--- config.mk ---
export PLATFORM = asap7
export DESIGN_NAME = muxreg_arbiter_flat
export DESIGN_NICKNAME = d
export VERILOG_FILES = /design/src/rtl/muxreg_arbiter_if.sv /design/src/rtl/muxreg_arbiter.sv /design/src/flat_wrapper.sv
export SDC_FILE = /design/constraint.sdc
export NUM_CORES = 1
export LEC_CHECK = 0
export ABC_AREA = 0
export BUFFER_PORTS_ARGS = -buffer_cell BUFx2_ASAP7_75t_R
export CAP_MARGIN = 20
export CORE_ASPECT_RATIO = 0.7
export CORE_MARGIN = 1.2
export CORE_UTILIZATION = 30
export CORNER = WC
export CTS_BUF_LIST = BUFx8_ASAP7_75t_R
export DETAILED_ROUTE_END_ITERATION = 10
export PLACE_DENSITY_LB_ADDON = 0.1
export SLEW_MARGIN = 20
export SYNTH_ARGS = -nofsm -noshare
export SYNTH_HDL_FRONTEND = slang
export SYNTH_SLANG_ARGS = --single-unit
--- constraint.sdc ---
# times in ps, capacitances in fF
create_clock -name CLK -period 1850 [get_ports CLK]
set_input_delay 92.5 -clock CLK [delete_from_list [all_inputs] [get_ports CLK]]
set_output_delay 92.5 -clock CLK [all_outputs]
set_load 1 [all_outputs]
--- src/rtl/muxreg_arbiter_if.sv ---
// muxreg_arbiter_if: request/grant/select/load/ack bundle between the requesters and muxreg_arbiter
interface muxreg_arbiter_if;
  logic [7:0] req;
  logic [7:0] gnt;
  logic [7:0] ack;
  logic [2:0] sel;
  logic load;
  logic busy;
  modport master (input req, output gnt, sel, load, ack, busy);
  modport slave (output req, input gnt, sel, load, ack, busy);
endinterface

--- src/rtl/muxreg_arbiter.sv ---
// muxreg_arbiter: arbitrates 8 requesters onto one muxed register's sel/load and pulses a per-requester ack
module muxreg_arbiter #(
  parameter int PRIO_MODE = 0
) (
  input logic CLK,
  input logic RSTN,
  muxreg_arbiter_if.master bus
);
  typedef enum logic [1:0] {IDLE, LOAD, ACK} state_t;
  state_t state_q, state_d;
  logic [2:0] sel_q, sel_d, last_q, last_d, base, win;
  logic [7:0] gnt_q, gnt_d, elig;
  assign elig = bus.req & ~gnt_q;
  assign base = PRIO_MODE != 0 ? 3'd7 : last_q;
  always_comb begin
    win = '0;
    for (int i = 8; i >= 1; i--) win = elig[base + 3'(i)] ? base + 3'(i) : win;
  end
  always_comb begin
    state_d = state_q == LOAD ? ACK : |elig ? LOAD : IDLE;
    sel_d = state_q == LOAD ? sel_q : |elig ? win : 3'd0;
    gnt_d = state_q == LOAD ? gnt_q : |elig ? 8'd1 << win : 8'd0;
    last_d = state_q == LOAD && PRIO_MODE == 0 ? sel_q : last_q;
  end
  always_ff @(posedge CLK or negedge RSTN) begin
    if (!RSTN) begin
      state_q <= IDLE;
      sel_q <= '0;
      gnt_q <= '0;
      last_q <= 3'd7;
    end else begin
      state_q <= state_d;
      sel_q <= sel_d;
      gnt_q <= gnt_d;
      last_q <= last_d;
    end
  end
  assign bus.gnt = gnt_q;
  assign bus.sel = sel_q;
  assign bus.load = state_q == LOAD;
  assign bus.ack = state_q == ACK ? gnt_q : 8'd0;
  assign bus.busy = state_q != IDLE;
endmodule

--- src/flat_wrapper.sv ---
// flat-port wrapper written by rule: the top's interface ports become plain ports
module muxreg_arbiter_flat 
#(
  parameter int PRIO_MODE = 0
)
  (CLK, RSTN, bus_req, bus_gnt, bus_sel, bus_load, bus_ack, bus_busy);
  muxreg_arbiter_if bus_i ();
  input logic CLK;
  input logic RSTN;
  input wire logic [$bits(bus_i.req)-1:0] bus_req;
  output wire logic [$bits(bus_i.gnt)-1:0] bus_gnt;
  output wire logic [$bits(bus_i.sel)-1:0] bus_sel;
  output wire logic [$bits(bus_i.load)-1:0] bus_load;
  output wire logic [$bits(bus_i.ack)-1:0] bus_ack;
  output wire logic [$bits(bus_i.busy)-1:0] bus_busy;
  assign bus_i.req = bus_req;
  assign bus_gnt = bus_i.gnt;
  assign bus_sel = bus_i.sel;
  assign bus_load = bus_i.load;
  assign bus_ack = bus_i.ack;
  assign bus_busy = bus_i.busy;
  muxreg_arbiter #(.PRIO_MODE(PRIO_MODE)) u_core (.CLK(CLK), .RSTN(RSTN), .bus(bus_i));
endmodule
## Yosys cells after proc, flatten, opt, wreduce, memory -nomap -nowiden

Cells that the tools add are included.

- Register bits: 16
- Latch bits: 0
- Memory bits (writable): 0
- ROM bits: 0
- Input port bits: 10
- Output and inout bits: 21
- Memories: 0

- Add/sub/neg operators: 7
- Multiply operators: 0
- Div/mod/pow operators: 0
- $lt $le $gt $ge: 8
- Eq/ne operators: 2
- Shifts and indexed selects: 1
- Mux-type cells: 29
- Bitwise logic cells: 2
- Reductions and logical operators: 2

Operators by type and width:

| operator | count |
|---|---|
| < comparator 3 x 4 -> 1 bit, second input constant | 8 |
| two-way mux 3 bit | 9 |
| binary-select mux 1 bit (select 3 bit) | 8 |
| two-way mux 8 bit | 2 |
| adder 3 bit, second input constant | 4 |
| two-way mux 1 bit | 9 |
| bitwise AND 8 bit | 1 |
| inverter 8 bit | 1 |
| OR reduction 8 bit | 1 |
| left shift 1 x 3 -> 8 bit, first input constant | 1 |
| adder 3 x 2 -> 3 bit, second input constant | 2 |
| adder 3 x 1 -> 3 bit, second input constant | 1 |
| == test 2 x 1 -> 1 bit, second input constant | 1 |
| == test 2 bit, second input constant | 1 |
| two-way mux 2 bit | 1 |
| nonzero test 2 bit | 1 |

## Longest topological paths before layout

Gate-level depths: netlist of run 1.

- Word-level depth: 14
- Mapped depth: 12
- Gate-level depth less buffers: 9

## Least setup slack after synthesis of run 1

OpenSTA, ideal clock, no wires.

- Path kind: register to register
- Start point: register u_core.last_q[1] (netlist: u_core.base[1])
- End point: register u_core.gnt_q[0] (netlist: u_core.bus.gnt[0])
- Library setup time: 33.0 ps
- Arrival time: 573.1 ps
- Path slack: 1,243.9 ps
- Stages on the path, launching flop included: 13
- Path buffers: 3
- Clock period less this slack: 606.1 ps
- Cells stage by stage: DFFASRHQNx1 BUFx12f BUFx6f OR3x1 AO221x1 OA211x2 OR3x1 OR3x1 OAI21x1 OR3x1 OA21x2 AO32x1 BUFx3

- Cells in the longest elaborated chain, start to end: 12
- Elaborated cells on any way between the ends: 33
- Classes of those cells: 7 x add/sub; 1 x shift; 25 x mux

Ends and longest elaborated chain:

| element | line | source |
|---|---|---|
| from (decl) | muxreg_arbiter.sv:11 | `logic [2:0] sel_q, sel_d, last_q, last_d, base, win;` |
| from (signal assigned) | muxreg_arbiter.sv:35 | `last_q <= last_d;` |
| adder 3 bit / binary-select mux 1 bit (select 3 bit) (equally long branches) | muxreg_arbiter.sv:17 | `for (int i = 8; i >= 1; i--) win = elig[base + 3'(i)] ? base + 3'(i) : win;` |
| binary-select mux 1 bit (select 3 bit) / two-way mux 1 bit (equally long branches) | muxreg_arbiter.sv:17 |  |
| two-way mux 1 bit (not written as such) / two-way mux 3 bit (equally long branches) | muxreg_arbiter.sv:17 |  |
| two-way mux 3 bit (6 in series) | muxreg_arbiter.sv:17 |  |
| two-way mux 3 bit * | muxreg_arbiter.sv:17 |  |
| left shift 1 x 3 -> 8 bit * | muxreg_arbiter.sv:22 | `gnt_d = state_q == LOAD ? gnt_q : \|elig ? 8'd1 << win : 8'd0;` |
| two-way mux 8 bit * | muxreg_arbiter.sv:22 |  |
| to (signal assigned) | muxreg_arbiter.sv:34 | `gnt_q <= gnt_d;` |
| to (decl) | muxreg_arbiter.sv:12 | `logic [7:0] gnt_q, gnt_d, elig;` |

Every way passes the cells marked *; elsewhere a longest branch is shown, timed or not. The select of a mux whose other input is x is not followed.
A chain may end at the register's enable or synchronous reset.

## Worst setup path in the final report of run 1

- Start point: register u_core.last_q[0] (netlist: u_core.base[0])
- End point: register u_core.gnt_q[4] (netlist: u_core.bus.gnt[4])

Same word-level chain as after synthesis.

==> results of run 1 <==
-- cells by family after synthesis --
family | count (synthesis) | synth area share (%)
compound gates | 74 | 32.50
flops | 16 | 21.77
buf+inv | 45 | 11.51
other cells | 1 | 0.1570
simple gates | 92 | 31.66
xor+xnor | 4 | 2.407
-- metrics by stage --
| step | worst slack, ps | hold slack, ps | instance area, um2 |
|---|---|---|---|
| after detailed placement | 1072 | 108.0 | 30.50 |
| after global routing | 1036 | 46.36 | 31.03 |
| after global placement | 1075 | 106.2 | 30.50 |
| after CTS | 1071 | 44.61 | 31.03 |
| after floorplan | 1244 | 49.66 | 28.52 |
| final | 1063 | 43.60 | 31.03 |
-- state kept, by name, indices dropped and copies added (netlist names) --
signal          cells
u_core.state_q      2
u_core.bus.gnt      8
u_core.bus.sel      3
u_core.base         3
-- cell usage in the layout (no fill, tap or decap), drive strengths merged --
cell type and instances:
AND2 19, AND3 18, AO21 7, AO22 4
AO221 5, AO32 11, AOI21 3, AOI211 6
AOI22 2, BUF 35, DFFASRHQN 16, INV 26
NAND2 16, NAND3 5, NOR2 6, NOR3 1
OA21 13, OA211 13, OA222 1, OA31 1
OAI21 7, OAI22 1, OR2 2, OR3 19
OR4 4, OR5 2, TIEHI 16, XNOR2 3
XOR2 1
-- final timing paths --
kind / startpoint / endpoint / slack (ps) / depth (start not counted)
setup / recovery: u_core.base[0]$_DFFE_PN1P_ / u_core.bus.gnt[4]$_DFFE_PN0N_ / 1063 / 10
hold / removal: RSTN / u_core.bus.sel[2]$_DFFE_PN0N_ / 44 / 1
setup reg to reg: u_core.base[0]$_DFFE_PN1P_ / u_core.bus.gnt[4]$_DFFE_PN0N_ / 1063 / 10
hold reg to reg: u_core.bus.sel[2]$_DFFE_PN0N_ / u_core.bus.sel[2]$_DFFE_PN0N_ / 108 / 2
max in group asynchronous: RSTN / u_core.base[0]$_DFFE_PN1P_ / 1738 / 1
min in group CLK: u_core.bus.sel[2]$_DFFE_PN0N_ / u_core.bus.sel[2]$_DFFE_PN0N_ / 108 / 2
-- routing by layer --
metal,GRT usage [%],share of wire [%]
M2,16.40,46
M3,10.24,42
M4,1.487,8.7
M5,1.414,3.0
M6,0,0
M7,0,0
-- area by class of cell --
type / instances / area share, %
clock buffers: 3 / 1.692
multi-input cells: 170 / 59.77
flip-flops and latches: 16 / 19.55
tie cells: 16 / 2.256
repair buffers: 32 / 7.519
well taps: 58 / 5.451
inverters: 26 / 3.759
==> run_results.csv, run 1 <==
group,metric,value,unit
outcome,status,"finished, final reports clean",
placed_design,place_inst,318,
critical_path,critPathSlowestCell,"DFFASRHQNx1",
timing,fin_crit,786.9,ps
critical_path,crit_chain,"BUFx2 -> INVx2 -> AO21x1 -> AO22x1 -> OR4x1 -> AO221x2 -> NAND3x1 -> OR3x1 -> OA21x2 -> AO32x1",
clocking,postCtsSetupBuffers,0,
timing,slew_headroom,46.34,%
routing,drc,0,
die,placeableCoreArea,89.64,um2
synth,netlist_area,27.86,um2
placed_design,io_buffers,30,
synth,synthTopCellsByArea,"DFFASRHQNx1 22%, OA211x2 5.4%, AND2x2 5.3%",
synth,yosys_warnings,1,
layout,drive_gt1_share,35.36,%
clocking,cts_resized,0,
timing,rsz0062_at_grt,"false",
critical_path,crit_type,"flop to flop",
synth,synth-async-reset-ratio,100.0,%
synth,syn_area_per_cell,0.1201,um2
die,pin_count,31,
grt,grt_max_degree,25,
clocking,cts_buffers,3,
clocking,cts_sinks,16,
layout,finalNetCount,275,
synth,yosys.cell_count.top_type,"INVx1",
grt,grt_pass1_wl,1120,um
grt,first_global_vias,2043,
grt,grtUsageTotal,6.072,%
critical_path,crit_required,1882,ps
flow_run,cap_violations,0,
clocking,htree_num_levels,1,
critical_path,critPathArrivalTime,818,ps
routing,dr_wl_m3,304,um
critical_path,end_kind,"flop",
synth,netlist.area_leader.share,21.77,%
synth,synth.ff_latch_count,16,
layout,antennaDiodeCount,0,
timing,max_freq,1.271,GHz
layout,multi_input_area,18.55,um2
placed_design,gp_congestion,0.6262,
routing,routed_wl,727,um
routing,ant_nets,0,
synth,synth_top_cell_by_area,"DFFASRHQNx1",
routing,drt_pre_antenna_iters,4,
synth,synth-seq-area-share,21.77,%
synth,synth.distinct_cells,39,
routing,vias,2395,
die,die_y,10.46,um
synth,synth_ff_type,"DFFASRHQNx1",
timing,skew,2.266,ps
routing,wire_per_inst,2.265,um
layout,post_layout_nonfiller_instances,321,
routing,first_iter_violations,74,
timing,finalSetupViolations,0,
synth,syn_inst,232,
critical_path,max_stage_delay,155,ps
layout,area_growth,11.36,%
routing,vias_per_cell,7.461,
die,die_area,145.6,um2
critical_path,cp-start-kind,"flop",
grt,overflow,0,
critical_path,cp.buffers_inverters,2,
timing,tightest_slew,171.7,ps
hold_path,holdCritPathClass,"input port to async pin",
die,rows,29,
timing,layout_worst_path_cycle_share,42.53,%
critical_path,critPathMaxFanout,22,
layout,seq_area,6.065,um2
layout,fillCellCount,472,
routing,wl_m4,63,um
die,start_util,31.08,%
placed_design,dp_hpwl,594.3,um
critical_path,crit_family,"compound AO/OA/AOI/OAI gates",
layout,fin_util,34.61,%
clocking,cts_tree,"done",
timing,fin_tns_setup,0,ps
timing,hold_viol_final,0,
synth,synth.top_cells.by_count,"24 x INVx1, 17 x AND2x2, 17 x AND3x1, 17 x OR3x1, 16 x DFFASRHQNx1",
routing,m2_length,337,um
clocking,hold_buffers,0,
clocking,cts-root-buf,"BUFx8",
timing,drv_slew,0,
clocking,path_clk_slew,20,ps
clocking,clock_latency,62,ps
clocking,clockBufferDepth,2,
die,die_x,13.92,um
Power of run 1 is left out: the tool's default activity adds up to more than one toggle a clock period on the data nets, which glitch-free logic cannot reach.
==> inputs of run 2 (changes only) <==
==> constraint.sdc (replaced) <==
# times in ps, capacitances in fF
create_clock -name CLK -period 695 [get_ports CLK]
set_input_delay 34.75 -clock CLK [delete_from_list [all_inputs] [get_ports CLK]]
set_output_delay 34.75 -clock CLK [all_outputs]
set_load 1 [all_outputs]
==> run 2 against run 1 <==
Fmax increased by 21%. Sequential share of layout area decreased by 0.23 points. Global-route usage decreased by 0.26 points. Register-to-register slack got worse by 1000 ps. First-iteration DRC count unchanged. Non-clock buffer count increased by 3. Critical path depth unchanged. Cell count increased by 0.93%. Clock skew about the same. Die area unchanged. Design area increased by 1.2%. Utilization increased by 0.41 points.
==> run_results.csv, run 2 (synthesis results as in run 1) <==
group,metric,value,unit
outcome,status,"finished, final reports clean",
clocking,htree_num_levels,1,
layout,antennaDiodeCount,0,
die,die_y,10.46,um
die,die_area,145.6,um2
die,placeableCoreArea,89.64,um2
routing,ant_nets,0,
clocking,cts_tree,"done",
layout,most-common-layout-cells,"33 x BUFx2, 24 x INVx1, 17 x AND3x1, 17 x AND2x2, 17 x OR3x1",
die,die_x,13.92,um
routing,first_iter_violations,74,
timing,hold_viol_final,0,
layout,largest_reg_flops,8,
timing,finalSetupViolations,0,
grt,grt_max_degree,34,
clocking,cts_sinks,16,
routing,drc,0,
routing,wire_per_inst,2.201,um
clocking,cts_buffers,3,
layout,area_growth,12.66,%
layout,final_common_cell,"BUFx2",
timing,fin_crit,652.4,ps
clocking,postCtsSetupBuffers,0,
timing,max_freq,1.533,GHz
timing,tightest_slew,152.6,ps
grt,grtUsageTotal,5.813,%
timing,fin_tns_setup,0,ps
critical_path,ff2ff_setup_slack,43,ps
routing,routed_wl,713,um
clocking,cts-root-buf,"BUFx8",
hold_path,holdCritPathClass,"input port to async pin",
clocking,path_clk_slew,20,ps
routing,m2_length,340,um
layout,drive_gt1_share,36.09,%
die,pin_count,31,
placed_design,io_buffers,30,
clocking,clock_latency,62,ps
grt,grt_pass1_wl,1080,um
grt,first_global_vias,2044,
critical_path,end_kind,"flop",
critical_path,reg2reg_to,"u_core.bus.gnt[4]$_DFFE_PN0N_",
timing,slew_headroom,52.32,%
critical_path,crit_required,726,ps
die,start_util,31.08,%
timing,layout_worst_path_cycle_share,93.88,%
critical_path,critPathArrivalTime,683,ps
routing,dr_wl_m3,290,um
routing,vias_per_cell,7.228,
critical_path,rr_startpoint,"u_core.base[0]$_DFFE_PN1P_",
flow_run,cap_violations,0,
timing,rsz0062_at_grt,"false",
die,rows,29,
timing,drv_slew,0,
layout,fillCellCount,461,
timing,skew,2.250,ps
critical_path,critPathMaxFanout,33,
critical_path,cp-start-kind,"flop",
layout,finalNetCount,278,
routing,drt_pre_antenna_iters,4,
grt,overflow,0,
critical_path,crit_type,"flop to flop",
routing,vias,2342,
routing,wl_m4,59,um
clocking,clockBufferDepth,2,
placed_design,gp_congestion,0.5923,
placed_design,dp_hpwl,588.2,um
critical_path,ff2ff_path_depth,10,
run 2: cell count changes in the layout (fill, tap and decap cells not counted), sizes merged:
| cell | change |
|---|---|
| BUF | +3 |
run 2: worst max-delay path by stage:
| stage | start | end | slack (ps) | cells past startpoint |
|---|---|---|---|---|
| after floorplan | u_core.base[1]$_DFFE_PN1P_ | u_core.bus.gnt[0]$_DFFE_PN0N_ | 89 | 12 |
| after global placement | u_core.base[0]$_DFFE_PN1P_ | u_core.bus.gnt[4]$_DFFE_PN0N_ | 56 | 10 |
| after detailed placement | u_core.base[0]$_DFFE_PN1P_ | u_core.bus.gnt[4]$_DFFE_PN0N_ | 54 | 10 |
| after CTS | u_core.base[0]$_DFFE_PN1P_ | u_core.bus.gnt[4]$_DFFE_PN0N_ | 54 | 10 |
| after global routing | u_core.base[0]$_DFFE_PN1P_ | u_core.bus.gnt[4]$_DFFE_PN0N_ | 26 | 10 |
| final | u_core.base[0]$_DFFE_PN1P_ | u_core.bus.gnt[4]$_DFFE_PN0N_ | 43 | 10 |
run 2: critical path, cell delays in order, from the launching register on:
cell         delay [ps]
DFFASRHQNx1          86
BUFx6f               52
INVx2                63
AO21x1               62
AO22x1               66
OR4x1                63
AO221x2              57
NAND3x1              24
OR3x1                34
OA21x2               49
AO32x1               45
run 2: area by class of cell:
class,instances,area (um2),share of cell area [%]
clock buffers,3,0.5249,1.672
multi-input cells,170,18.55,59.08
inverters,26,1.166,3.716
tie cells,16,0.6998,2.229
well taps,58,1.691,5.388
repair buffers,35,2.697,8.593
flip-flops and latches,16,6.065,19.32
run 2: routing by layer:
layer	vias up	share of wire, %	track usage (%)
M1	892	-	-
M2	1272	48	15.55
M3	152	41	9.581
M4	26	8.3	1.866
M5	0	3.2	1.356
M6	0	0	0
M7	-	0	0
run 2: through the flow:
stage                     worst slack (ps)  hold WS [ps]  util [%]  instance area (um2)  std cells
after floorplan                      88.92        -8.092         -                28.52        247
after global placement               55.77         57.17     34.35                30.79        320
after detailed placement             53.88         57.30     34.35                30.79        320
after CTS                            54.46         9.248     35.02                31.39        324
after global routing                 25.52         10.85     35.02                31.39        324
final                                42.55         6.824     35.02                31.39        324
run 2: repair_timing:
action	CTS	global route
hold buffers	1	0
setup endpoints to repair	0	0
resized for setup	0	0
hold endpoints to repair	13	0
Power of run 2 is left out for the same reason.
==> inputs of run 3 (changes only) <==
--- a/config.mk
+++ b/config.mk
@@ -6,10 +6,11 @@
 export NUM_CORES = 1
 export LEC_CHECK = 0
 export ABC_AREA = 0
+export ABC_CLOCK_PERIOD_IN_PS = 695
 export BUFFER_PORTS_ARGS = -buffer_cell BUFx2_ASAP7_75t_R
 export CAP_MARGIN = 20
 export CORE_ASPECT_RATIO = 0.7
-export CORE_MARGIN = 1.2
+export CORE_MARGIN = 1.5
 export CORE_UTILIZATION = 30
 export CORNER = WC
 export CTS_BUF_LIST = BUFx8_ASAP7_75t_R
==> run 3 against run 2 <==
Via count increased by 4.3%. Critical path depth unchanged. Critical endpoint unchanged. Worst hold slack improved by 2.2 ps. Design area unchanged. Utilization decreased by 0.16 points. Largest cell class unchanged.
==> run_results.csv, run 3 (synthesis results as in run 1) <==
group,metric,value,unit
die,pin_count,31,
layout,drive_gt1_share,36.09,%
die,die_area,160.6,um2
timing,tightest_slew,155.5,ps
routing,drt_pre_antenna_iters,3,
routing,first_iter_violations,80,
timing,max_freq,1.571,GHz
grt,grtUsageTotal,5.623,%
flow_run,cap_violations,0,
clocking,cts_sinks,16,
timing,drv_slew,0,
outcome,status,"finished, final reports clean",
critical_path,max_stage_delay,86,ps
routing,vias_per_cell,7.537,
die,rows,29,
clocking,cts_tree,"done",
timing,skew,2.388,ps
die,start_util,30.94,%
timing,rsz0062_at_grt,"false",
layout,antennaDiodeCount,0,
hold_path,holdCritPathClass,"input port to async pin",
layout,largest_reg_flops,8,
critical_path,end_kind,"flop",
placed_design,gp_congestion,0.5574,
clocking,clock_latency,62,ps
routing,vias,2442,
grt,grt_max_degree,30,
placed_design,io_buffers,30,
clocking,path_clk_slew,20,ps
clocking,cts_buffers,3,
critical_path,cp-start-kind,"flop",
critical_path,crit_family,"compound AO/OA/AOI/OAI gates",
critical_path,crit_chain,"BUFx6f -> INVx2 -> AO21x1 -> AO22x1 -> OR4x1 -> AO221x2 -> NAND3x1 -> OR3x1 -> OA21x2 -> AO32x1",
clocking,htree_num_levels,1,
layout,most-common-layout-cells,"33 x BUFx2, 24 x INVx1, 17 x AND3x1, 17 x AND2x2, 17 x OR3x1",
critical_path,crit_type,"flop to flop",
placed_design,dp_hpwl,596,um
timing,slew_headroom,51.39,%
timing,layout_worst_path_cycle_share,91.60,%
critical_path,critPathSlowestCell,"DFFASRHQNx1",
critical_path,critPathMaxFanout,29,
clocking,clockBufferDepth,2,
die,placeableCoreArea,90.06,um2
critical_path,cp.buffers_inverters,2,
timing,fin_crit,636.6,ps
grt,grt_pass1_wl,1136,um
placed_design,place_area,30.79,um2
routing,routed_wl,743,um
layout,area_growth,12.66,%
routing,wire_per_inst,2.293,um
routing,ant_nets,0,
grt,overflow,0,
clocking,cts_resized,0,
critical_path,crit_required,726,ps
timing,finalSetupViolations,0,
layout,finalNetCount,278,
clocking,cts-root-buf,"BUFx8",
timing,hold_viol_final,0,
critical_path,critPathArrivalTime,667,ps
layout,design_area,31.39,um2
die,die_x,14.52,um
timing,fin_tns_setup,0,ps
grt,first_global_vias,2079,
layout,final_common_cell,"BUFx2",
routing,drc,0,
die,die_y,11.06,um
timing,hold_ws,9.056,ps
==> run 3: final timing paths <==
| path | slack, ps | cells past startpoint | start | end |
|---|---|---|---|---|
| max reg2reg | 58 | 10 | u_core.base[0]$_DFFE_PN1P_ | u_core.bus.gnt[4]$_DFFE_PN0N_ |
| max in group asynchronous | 617 | 2 | RSTN | u_core.base[1]$_DFFE_PN1P_ |
| min in group CLK | 96 | 5 | bus_req[5] | u_core.state_q[0]$_DFF_PN0_ |
| min | 9 | 2 | RSTN | u_core.bus.sel[2]$_DFFE_PN0N_ |
| max | 58 | 10 | u_core.base[0]$_DFFE_PN1P_ | u_core.bus.gnt[4]$_DFFE_PN0N_ |
| min reg2reg | 109 | 2 | u_core.bus.sel[2]$_DFFE_PN0N_ | u_core.bus.sel[2]$_DFFE_PN0N_ |
==> run 3: final cells by class <==
class                   instances  area, um2
clock buffers                   3     0.5249
fillers                       467      58.67
inverters                      26      1.166
multi-input cells             170      18.55
flip-flops and latches         16      6.065
well taps                      58      1.691
tie cells                      16     0.6998
repair buffers                 35      2.697
==> run 3: layer usage <==
layer / GRT usage (%) / routed length [um] / up-vias
M5: 0.9329 / 15 / 0
M2: 15.40 / 347 / 1369
M6: 0 / 0 / 0
M3: 9.181 / 314 / 156
M4: 1.938 / 65 / 23
M7: 0 / 0 / -
M1: - / - / 894
==> run 3: timing repair <==
action	4_1_cts	5_1_grt
hold buffers	1	0
setup buffers	0	0
hold endpoints to repair	13	0
==> run 3: through the flow <==
stage	utilization (%)	instances	setup slack, ps
2_1_floorplan	-	247	88.92
3_3_place_gp	34.19	320	60.85
3_5_place_dp	34.19	320	65.11
4_1_cts	34.86	324	63.45
5_1_grt	34.86	324	38.13
6_report	34.86	324	58.39
==> run 3: worst reg2reg max path, stage by stage, from the launching register on <==
cell,delay [ps]
DFFASRHQNx1,86
BUFx6f,54
INVx2,63
AO21x1,62
AO22x1,67
OR4x1,64
AO221x2,57
NAND3x1,24
OR3x1,33
OA21x2,48
AO32x1,47
Power of run 3 is left out for the same reason.
